## src/rtl/fifo_pkg.sv

```systemverilog
// Shared defaults and sizing helper for the single-clock FIFO.
package fifo_pkg;

  localparam int unsigned DefDataWidth = 8;
  localparam int unsigned DefLog2Depth = 4;

  function automatic int unsigned fifo_depth(input int unsigned log2_depth);
    return 32'd1 << log2_depth;
  endfunction

endpackage

```

## src/rtl/fifo.sv

```systemverilog
// Single-clock FIFO; read_enable pushes data_in, write_enable pops into registered data_out.
module fifo
  import fifo_pkg::*;
#(
  parameter int unsigned data_width           = DefDataWidth,
  parameter int unsigned length_as_power_of_2 = DefLog2Depth
) (
  input  logic                  clock,
  input  logic                  reset,
  input  logic [data_width-1:0] data_in,
  input  logic                  read_enable,
  input  logic                  write_enable,
  output logic [data_width-1:0] data_out,
  output logic                  full,
  output logic                  empty
);

  localparam int unsigned Depth = fifo_depth(length_as_power_of_2);
  localparam int unsigned PtrW  = length_as_power_of_2;
  localparam int unsigned CntW  = length_as_power_of_2 + 1;
  localparam logic [CntW-1:0] DepthCnt = CntW'(Depth);

  logic [data_width-1:0] mem_q [Depth];
  logic [PtrW-1:0]       wptr_q, wptr_d;
  logic [PtrW-1:0]       rptr_q, rptr_d;
  logic [CntW-1:0]       count_q, count_d;
  logic [data_width-1:0] dout_q, dout_d;
  logic                  push_ok, pop_ok;

  assign full  = (count_q == DepthCnt);
  assign empty = (count_q == '0);

  always_comb begin
    push_ok = read_enable & ~full;
    pop_ok  = write_enable & ~empty;
    wptr_d  = wptr_q;
    rptr_d  = rptr_q;
    dout_d  = '0;  // no stale word: data_out is zero on any edge without a pop
    if (push_ok) begin
      wptr_d = wptr_q + PtrW'(1);
    end
    if (pop_ok) begin
      rptr_d = rptr_q + PtrW'(1);
      dout_d = mem_q[rptr_q];
    end
    count_d = count_q + CntW'(push_ok) - CntW'(pop_ok);
  end

  always_ff @(posedge clock or posedge reset) begin
    if (reset) begin
      wptr_q  <= '0;
      rptr_q  <= '0;
      count_q <= '0;
      dout_q  <= '0;
    end else begin
      wptr_q  <= wptr_d;
      rptr_q  <= rptr_d;
      count_q <= count_d;
      dout_q  <= dout_d;
    end
  end

  // Storage is deliberately left out of reset.
  always_ff @(posedge clock) begin
    if (push_ok) begin
      mem_q[wptr_q] <= data_in;
    end
  end

  assign data_out = dout_q;

endmodule

```

## config.mk

```make
export PLATFORM = asap7
export DESIGN_NAME = fifo
export DESIGN_NICKNAME = d
export VERILOG_FILES = /design/src/rtl/fifo_pkg.sv /design/src/rtl/fifo.sv
export SDC_FILE = /design/constraint.sdc
export NUM_CORES = 1
export LEC_CHECK = 0
export ABC_AREA = 0
export CAP_MARGIN = 40
export CORE_MARGIN = 2
export CORE_UTILIZATION = 30
export CORNER = BC
export CTS_CLUSTER_SIZE = 25
export DETAILED_ROUTE_END_ITERATION = 12
export DONT_BUFFER_PORTS = 1
export SLEW_MARGIN = 40
export SYNTH_ARGS = -nofsm -noshare
export SYNTH_HDL_FRONTEND = slang
export SYNTH_SLANG_ARGS = --single-unit
```

## constraint.sdc

```tcl
# times in ps, capacitances in fF
create_clock -name clock -period 218 [get_ports clock]
set_input_delay 0 -clock clock [delete_from_list [all_inputs] [get_ports clock]]
set_output_delay 0 -clock clock [all_outputs]
set_load 10 [all_outputs]
```

==> metrics.md, run 1 <==
| Metric | Value |
|---|---|
| Total number of vias | `around 6.5k` |
| Post-synth top flop | `DFFHQNx1` |
| Worst Path Arrival | `about 260 ps` |
| Footprint of the multi-input gates | `between 40 and 50 sq um` |
| Status | `completed` |
| Yosys top cell by area | `DFFHQNx1` |
| Tmin final | `~210 ps` |
| N_diodes | `0` |
| Remaining antenna violation count | `0` |
| Critical path type | `flop to flop` |
| Netlist Area Pre-Place | `~100 sq um` |
| Post-Layout Cell Count | `roughly 990` |
| Static Leak | `between 60 and 70 nW` |
| DR pass1 iterations | `3` |
| FFs w/ async S/R, synth | `roughly 14%` |
| Core Region | `329 sq um` |
| Hpwl dp | `1.26 mm` |
| Max Transition Viols Final | `0` |
| First-pass GRT wire length | `between 3 and 4 mm` |
| Num rows | `67` |
| Via/cell ratio | `between 6 and 7` |
| Startpoint types | `flop` |
| Number of fill cells in the layout | `1546` |
| Routability cong. | `between 0.5 and 0.6` |
| P per Cell Area | `52900 mW/mm^2` |
| Unrepaired setup endpoints after global routing | `true` |
| I/O Pins | `22` |
| Compound-Gate Fraction of Synth Area | `a little over a fifth` |
| Adder-cell share of the synthesized area | `less than 1%` |
| GR Overflow Total | `0` |
| Clock transition at path regs | `13 ps` |
| WL per Instance | `just under 2 um` |
| Final setup fails | `0` |
| DIE WIDTH | `about 22 um` |
| Clock buffer depth | `2` |
| Seq cells post-synth | `149` |
| Register area share after synthesis | `a little under half` |
| Max Cap Viol | `0` |
| Later-pin clock latency in the skew report | `around 64 ps` |
| Iteration-0 DRC count of the detailed router | `between 100 and 150` |
| Tcrit/Tclk final | `between 90% and 100%` |
| Relative slew slack | `about three quarters` |
| Worst Tran Pin Value | `about 74 ps` |
| CTS tree | `built` |
| Leading cell types in the layout, fill and taps excluded | `DFFHQNx1, NOR2x1, AO21x1` |
| Maximum vdd drop | `between 0.009 and 0.01 V` |
| Most common cell after layout, fill and taps aside | `DFFHQNx1` |
| Worst endpoint required time | `~260 ps` |
| Port Buf Inserts | `0` |
| Count of cell types in the netlist | `27` |
| Crit path capture type | `flop` |
| Root buffer cell | `BUFx4` |
| Die H | `around 22 um` |
| DRC viols | `0` |
| Dominant cells by area after synthesis | `DFFHQNx1, NOR2x1, AO21x1` |
| Number of global-route vias before repair | `~5.9k` |
| Final-stage net count | `about 850` |
| GR Util All Layers | `around 4.7%` |
| H-tree depth | `4` |
| Power, Total | `5.91 mW` |
| Routed Wire Length | `about 1.9 mm` |
| Largest net degree at the start of global routing | `34` |
| Simple-gate share of the synthesized area | `roughly 23%` |
| Crit Path Max Fanout | `3` |
| Mean area per synthesized cell | `between 0.1 and 0.15 sq um` |
| Fmax | `about 4700 MHz` |
| Post-placement cell count | `roughly 900` |
| P&R area growth vs syn | `11.6%` |
| DP Area | `about 100 sq um` |
| Fin. Hold Viols | `0` |
| Share of cells above drive strength 1 | `between 20% and 30%` |
| Initial Utilization | `between 30% and 40%` |
| Largest family of logic cells by synthesized area | `simple AND/OR/NAND/NOR gates` |
| Die Area | `496 sq um` |
| Synth Instances | `about 780` |
| Clock Sinks | `~150` |
| Top cell type's share of synthesized area | `37.3%` |
| FF/Latch Area | `approximately 45 sq um` |
| XOR/XNOR share of the synthesized area | `1.60%` |
| Worst hold path class | `primary input to flop` |
| Total CTS buffers | `17` |
| Design Area, Final | `112 sq um` |
| Ys Warns | `1` |
| Final Skew | `roughly 4.3 ps` |
## critical path, stage by stage (launching register included)
cell and delay, ps:
DFFASRHQNx1 44, AND4x2 31, NAND2x1 9, AND3x1 15
FAx1 24, INVx1 13, OR4x2 29, OA21x2 14
XNOR2x2 20
## timing repair
action,4_1_cts,5_1_grt
hold endpoints to repair,167,0
setup endpoints to repair,0,5
resized for setup,0,5
setup buffers,0,1
hold buffers,55,0
## sequential cells by signal, summed over array words and instances (netlist names)
name,flops
rptr_q,4
data_out,8
count_q,5
mem_q,128
wptr_q,4
## where the power goes
part | switching (mW) | internal [mW] | total, mW
logic | 1.17 | 1.34 | 2.51
clock network | 0.405 | 0.551 | 0.956
registers | 0.428 | 2.02 | 2.45
total | 2.00 | 3.91 | 5.91
## layer usage
layer | vias up | GRT usage [%] | routed length [um]
M1 | 2645 | - | -
M2 | 3619 | 11.6 | 876
M3 | 191 | 8.91 | 900
M4 | 23 | 1.19 | 99
M5 | 0 | 1.30 | 33
M6 | 0 | 0 | 0
M7 | - | 0 | 0
## cell usage after synthesis (8+ instances only)
library cell and count:
AND3x1 11, AO21x1 121, AO22x1 8, BUFx2 34, BUFx3 20, DFFASRHQNx1 21
DFFHQNx1 128, INVx1 87, NAND2x1 75, NOR2x1 127, OA211x2 65, OA21x2 12
OR4x1 18
## stage by stage
| stage | setup TNS [ps] | setup WS, ps | hold WS (ps) | util, % |
|---|---|---|---|---|
| after CTS | 0 | 1.72 | 0.794 | 33.9 |
| after detailed placement | 0 | 5.93 | 5.38 | 31.2 |
| after floorplan | -19.0 | -13.4 | 3.58 | - |
| final | 0 | 3.75 | 3.70 | 33.9 |
| after global routing | -1.09 | -1.09 | 2.88 | 33.9 |
| after global placement | 0 | 6.97 | 5.26 | 31.2 |
## final cells by class
type	count	area share (%)
flip-flops and latches	149	40.5
well taps	134	3.50
clock inverters	8	0.522
inverters	87	3.41
tie cells	21	0.822
multi-input cells	475	40.9
clock buffers	23	3.81
repair buffers	88	6.54
## final timing paths
path	from	to	slack, ps	depth (start not counted)
max	count_q[3]$_DFF_PP0_	count_q[4]$_DFF_PP0_	4	8
min	data_in[2]	mem_q[0][2]$_DFFE_PP_	4	5
max reg2reg	count_q[3]$_DFF_PP0_	count_q[4]$_DFF_PP0_	4	8
min reg2reg	mem_q[15][3]$_DFFE_PP_	mem_q[15][3]$_DFFE_PP_	46	2
max in group asynchronous	reset	data_out[2]$_DFF_PP0_	155	9
min in group asynchronous	reset	data_out[0]$_DFF_PP0_	9	8
## kinds of logic (layout without fill, tap and decap cells)
kind of cell    count (synthesis)  after routing
simple gates                  253            253
compound gates                211            211
buf+inv                       150            206
flops                         149            149
xor+xnor                       10             10
fa+ha+maj                       1              1
other cells                     1             21
Note: power is estimated with default switching activity, not from simulation.
==> run 2, diff against run 1 <==
- MAX_ROUTING_LAYER: not set -> M5
==> metrics.md, run 2 (same netlist as run 1, synthesis figures left out) <==
| Metric | Value |
|---|---|
| Worst hold path class | `primary input to flop` |
| Num rows | `67 (unchanged)` |
| CP startpoint | `count_q[1]$_DFF_PP0_` |
| Tmin final | `214 ps (-0.0701 ps)` |
| DR pass1 iterations | `3 (unchanged)` |
| Top delay family on crit path | `simple AND/OR/NAND/NOR gates` |
| Via/cell ratio | `6.54 (-0.59%)` |
| P per Cell Area | `54500 mW/mm^2 (+3.0%)` |
| Clock transition at path regs | `13 ps (about the same)` |
| Leading cell types in the layout, fill and taps excluded | `DFFHQNx1, NOR2x1, AO21x1` |
| Port Buf Inserts | `0 (unchanged)` |
| H-tree depth | `4 (unchanged)` |
| RR Startpoint | `count_q[1]$_DFF_PP0_` |
| I/O Pins | `22 (unchanged)` |
| Relative slew slack | `76.4% (-0.37 points)` |
| Total number of vias | `6453 (-0.39%)` |
| R2R Setup Slk | `4 ps (about the same)` |
| Worst Path Arrival | `261 ps (about the same)` |
| Critical path type | `flop to flop` |
| Final Util | `34.4% (+0.47 points)` |
| Clock buffer depth | `2 (unchanged)` |
| Max reg flops | `128 (unchanged)` |
| Final setup fails | `0 (unchanged)` |
| Crit Path Max Fanout | `3 (unchanged)` |
| First-pass GRT wire length | `3.02 mm (-0.30%)` |
| Later-pin clock latency in the skew report | `64 ps (about the same)` |
| Most common cell after layout, fill and taps aside | `DFFHQNx1` |
| Startpoint types | `flop` |
| Fmax | `4670 MHz (about the same)` |
| Initial Utilization | `30.4% (unchanged)` |
| Largest net degree at the start of global routing | `38 (+12%)` |
| Final Skew | `5.25 ps (+0.941 ps)` |
| Tcrit/Tclk final | `98.2% (about the same)` |
| Total CTS buffers | `17 (unchanged)` |
| GR Util All Layers | `6.14% (+1.4 points)` |
| CP Cell Sequence | `AND4x2, NAND2x1, AND3x1, FAx1, INVx1, OR4x2, OA21x2, XNOR2x2` |
| Die Area | `496 sq um (unchanged)` |
| Setup slack after layout | `3.82 ps (+0.0701 ps)` |
| Final hold slack | `3.83 ps (+0.125 ps)` |
| Worst slack at placement | `5.00 ps (-0.926 ps)` |
| Design Area, Final | `113 sq um (+1.4%)` |
| P&R area growth vs syn | `13.1%` |
| DRC viols | `0 (unchanged)` |
| Final-stage net count | `853 (+0.12%)` |
| CTS tree | `built` |
| Remaining antenna violation count | `0 (unchanged)` |
| Core Region | `329 sq um (unchanged)` |
| Clock Sinks | `149 (unchanged)` |
| Critical path's largest stage delay | `43 ps (about the same)` |
| Largest reg by FF count | `mem_q` |
| Worst path bufs/invs | `1 (unchanged)` |
| Hpwl dp | `1.26 mm (-0.69%)` |
| Status | `completed` |
| Fin. Hold Viols | `0 (unchanged)` |
| Number of global-route vias before repair | `5778 (-1.4%)` |
| Hold_sp | `data_in[0]` |
| Die H | `22.3 um (unchanged)` |
| DP Area | `103 sq um (about the same)` |
| Maximum vdd drop | `0.0131 V (+42%)` |
| Max Transition Viols Final | `0 (unchanged)` |
| Number of fill cells in the layout | `1490 (-3.6%)` |
| N_diodes | `0 (unchanged)` |
| Iteration-0 DRC count of the detailed router | `141 (+8.5%)` |
| Share of cells above drive strength 1 | `26.6% (+0.17 points)` |
| GR Overflow Total | `0 (unchanged)` |
| Unrepaired setup endpoints after global routing | `true` |
| DIE WIDTH | `22.3 um (unchanged)` |
| Power, Total | `6.17 mW (+4.4%)` |
| Routability cong. | `0.597 (+8.6%)` |
| Static Leak | `67.0 nW (+2.4%)` |
| Worst Tran Pin Value | `75.4 ps (+1.19 ps)` |
| Worst endpoint required time | `265 ps (about the same)` |
| WL per Instance | `1.96 um (+0.84%)` |
| Crit path capture type | `flop` |
| Max Cap Viol | `0 (unchanged)` |
| Routed Wire Length | `1.93 mm (+1.0%)` |
| Crit path max-delay cell type | `DFFASRHQNx1` |
| Root buffer cell | `BUFx4` |
==> run 2: cell count changes in the layout (fill, tap and decap cells not counted) <==
| cell | previous run | this run |
|---|---|---|
| BUFx5 | 1 | 0 |
| INVx5 | 0 | 2 |
| BUFx12 | 0 | 4 |
| BUFx4f | 3 | 4 |
| BUFx24 | 1 | 3 |
| BUFx6f | 6 | 5 |
| INVx3 | 8 | 2 |
| INVx6 | 0 | 1 |
==> run 2: repair_timing <==
action	4_1_cts	5_1_grt
gates resized for setup	0	2
hold buffers	57	0
setup endpoints to repair	0	6
setup buffers	0	1
hold endpoints to repair	168	0
==> run 2: stage by stage <==
stage / setup TNS [ps] / std cells
finish: 0 / 987
global placement: 0 / 897
CTS: 0 / 986
floorplan: -19.0 / 795
detailed placement: 0 / 897
global route: -1.72 / 987
==> run 2: worst paths after layout <==
check | endpoint | cells after the start
min in group asynchronous | data_out[0]$_DFF_PP0_ | 8
worst max register to register | count_q[4]$_DFF_PP0_ | 8
worst max-delay path | count_q[4]$_DFF_PP0_ | 8
max in group asynchronous | rptr_q[2]$_DFFE_PP0P_ | 9
worst min register to register | mem_q[15][2]$_DFFE_PP_ | 2
worst min-delay path | mem_q[3][0]$_DFFE_PP_ | 5
==> run 2: layout make-up <==
cell class | count | area, sq um | area share, %
Clock inverter | 5 | 0.467 | 0.412
Tie cell | 21 | 0.919 | 0.811
Sequential cell | 149 | 45.3 | 40.0
Timing Repair Buffer | 89 | 7.30 | 6.45
Inverter | 87 | 3.81 | 3.36
Multi-Input combinational cell | 475 | 45.7 | 40.3
Tap cell | 134 | 3.91 | 3.45
Clock buffer | 27 | 5.92 | 5.23
==> run 2: metal layers <==
layer	share of wire (%)	vias up	global-route usage (%)	wire (um)
M6	0	0	-	0
M3	47	204	8.95	904
M2	46	3574	11.7	891
M7	0	-	-	0
M4	5.0	27	1.06	97
M5	1.9	0	1.31	37
M1	-	2648	-	-
==> run 2: tightest hold or removal path, delay by kind of cell <==
kind	cells	cell delay, ps
AO/OA/AOI/OAI	1	21
buffers and inverters	4	57
==> run 2: where the power goes <==
part | total (mW) | switching, mW | leakage, nW | internal [mW]
combinational | 2.51 | 1.17 | 39.1 | 1.34
clock | 1.22 | 0.435 | 6.07 | 0.781
sequential | 2.45 | 0.427 | 21.9 | 2.02
==> run 3, diff against run 2 <==
- CORE_UTILIZATION: 30 -> 57
- PLACE_DENSITY: not set -> 0.78
==> metrics.md, run 3 (same netlist as run 1, synthesis figures left out) <==
| Metric | Value |
|---|---|
| Clock transition at path regs | `12 ps (about the same)` |
| Clk pwr share | `18.1% (-1.6 points)` |
| Die H | `17.3 um (-23%)` |
| Worst endpoint required time | `268 ps (+3 ps)` |
| Leading cell types in the layout, fill and taps excluded | `DFFHQNx1, NOR2x1, AO21x1` |
| Later-pin clock latency in the skew report | `62 ps (about the same)` |
| GR Overflow Total | `0 (unchanged)` |
| Setup slack after layout | `-0.555 ps (-4.38 ps)` |
| Clock Sinks | `149 (unchanged)` |
| H-tree depth | `4 (unchanged)` |
| Worst Tran Pin Value | `67.1 ps (-8.25 ps)` |
| Remaining antenna violation count | `0 (unchanged)` |
| Hold_sp | `data_in[0]` |
| N_diodes | `0 (unchanged)` |
| Total number of vias | `6677 (+3.5%)` |
| Max Transition Viols Final | `0 (unchanged)` |
| Num rows | `48 (-28%)` |
| P&R area growth vs syn | `14.6%` |
| Unrepaired setup endpoints after global routing | `true` |
| Design Area, Final | `115 sq um (+1.3%)` |
| Crit Path Max Fanout | `4 (+1)` |
| WL per Instance | `1.89 um (-3.2%)` |
| I/O Pins | `22 (unchanged)` |
| Relative slew slack | `79.0% (+2.6 points)` |
| Hold endpoint | `mem_q[2][0]$_DFFE_PP_` |
| Pint | `4.17 mW (+0.56%)` |
| Number of global-route vias before repair | `6157 (+6.6%)` |
| Grt M4 use | `2.16% (+1.1 points)` |
| Largest reg by FF count | `mem_q` |
| Switching Power | `2.04 mW (+0.81%)` |
| Fmax | `4580 MHz (-2.0%)` |
| Top Usage Layer GRT | `M2` |
| DIE WIDTH | `17.3 um (-23%)` |
| Worst Path Arrival | `268 ps (+7 ps)` |
| CTS tree | `built` |
| Max reg flops | `128 (unchanged)` |
| DR pass1 iterations | `4 (+1)` |
| Iteration-0 DRC count of the detailed router | `109 (-23%)` |
| Final Util | `67.2% (+33 points)` |
| Post-CTS Resized | `0 (unchanged)` |
| Clock buffer depth | `2 (unchanged)` |
| Tmin final | `219 ps (+4.38 ps)` |
| Min-Delay Path Depth | `5 (unchanged)` |
| Sw Ratio | `32.9% (+0.054 points)` |
| RR Startpoint | `count_q[1]$_DFF_PP0_` |
| Hpwl dp | `1.20 mm (-4.5%)` |
| Flop pwr share | `39.4% (-0.2 points)` |
| M2 Use GR | `17.7% (+6.1 points)` |
| GR Util All Layers | `9.97% (+3.8 points)` |
| Largest net degree at the start of global routing | `37 (-2.6%)` |
| DP Area | `102 sq um (-0.48%)` |
| Gate power share | `42.4% (+1.7 points)` |
| Via/cell ratio | `6.79 (+3.9%)` |
| DRC viols | `0 (unchanged)` |
| R2r endpoint | `count_q[3]$_DFF_PP0_` |
| Final Skew | `3.95 ps (-1.30 ps)` |
| Crit path capture type | `flop` |
| Static Leak | `69.3 nW (+3.5%)` |
| M3 Use GR | `15.7% (+6.8 points)` |
| Share of cells above drive strength 1 | `29.4% (+2.8 points)` |
| Port Buf Inserts | `0 (unchanged)` |
| Root buffer cell | `BUFx4` |
| Critical path type | `flop to flop` |
| Maximum vdd drop | `0.0126 V (-3.4%)` |
| R2R Setup Slk | `-0.6 ps (-4 ps)` |
| Failing checks | `negative setup slack` |
| CP startpoint | `count_q[1]$_DFF_PP0_` |
| Initial Utilization | `58.6% (+28 points)` |
| Number of fill cells in the layout | `807 (-46%)` |
| Status | `finished with violations` |
| Worst hold path class | `primary input to flop` |
| Most common cell after layout, fill and taps aside | `DFFHQNx1` |
| Total CTS buffers | `17 (unchanged)` |
| Routed Wire Length | `1.86 mm (-3.6%)` |
| Final setup fails | `1 (+1)` |
| First-pass GRT wire length | `3.01 mm (-0.50%)` |
| Tcrit/Tclk final | `100% (+2.0 points)` |
| Path depth of the worst reg2reg path | `8 (unchanged)` |
| Core Region | `171 sq um (-48%)` |
| Fin. Hold Viols | `0 (unchanged)` |
| P per Cell Area | `54100 mW/mm^2 (-0.64%)` |
| Setup TNS | `-0.555 ps (-0.555 ps)` |
| Max Cap Viol | `0 (unchanged)` |
| Routability cong. | `0.616 (+3.2%)` |
| Final-stage net count | `887 (+4.0%)` |
| Startpoint types | `flop` |
| Die Area | `298 sq um (-40%)` |
run 3: cell type report:
type / count / area, sq um / area share (%)
tie cells: 21 / 0.919 / 0.801
well taps: 96 / 2.80 / 2.44
clock inverters: 3 / 0.248 / 0.216
flip-flops and latches: 149 / 45.3 / 39.5
multi-input cells: 475 / 45.7 / 39.8
repair buffers: 123 / 10.4 / 9.02
clock buffers: 29 / 5.66 / 4.93
inverters: 87 / 3.81 / 3.32
run 3: per-stage QoR:
step	std cells	total power, mW	setup WS (ps)	hold WS (ps)
floorplan	795	4.68	-13.4	3.58
global placement	862	4.89	3.16	5.29
detailed placement	862	4.93	-0.326	5.58
CTS	968	6.19	-0.289	0.375
global route	983	6.40	-3.97	2.25
finish	983	6.21	-0.555	4.07
run 3: timing repair:
item                       4_1_cts  5_1_grt
setup endpoints to repair        1        6
pin swaps                        7        4
setup buffers                    3       14
hold endpoints to repair       167        3
hold buffers                    71        2
run 3: worst max-delay path by stage:
stage                      endpoint  depth (start not counted)
3_5_place_dp   count_q[4]$_DFF_PP0_                          8
2_1_floorplan  count_q[4]$_DFF_PP0_                          8
5_1_grt        count_q[3]$_DFF_PP0_                          8
4_1_cts        count_q[3]$_DFF_PP0_                          8
3_3_place_gp   count_q[4]$_DFF_PP0_                          8
6_report       count_q[3]$_DFF_PP0_                          8
run 3: routing by layer:
layer  share of wire (%)  wire [um]
M2                    39        732
M3                    51        941
M4                   8.7        161
M5                   1.3         24
M6                     0          0
M7                     0          0
run 3: power by group through the flow:
stage / Combinational, mW / Sequential, mW / Clock [mW]
after floorplan: 2.24 / 2.44 / 0
after global placement: 2.42 / 2.47 / 0
after detailed placement: 2.45 / 2.48 / 0
after CTS: 2.61 / 2.45 / 1.13
after global routing: 2.75 / 2.48 / 1.16
final: 2.64 / 2.45 / 1.13
run 3: worst max-delay path: stages (launching register included):
cell and delay [ps]:
DFFASRHQNx1 43, AND4x2 33, AO21x2 18, AND3x1 21, FAx1 17, BUFx3 19, OR3x1 22, NAND2x1 10
XNOR2x2 22
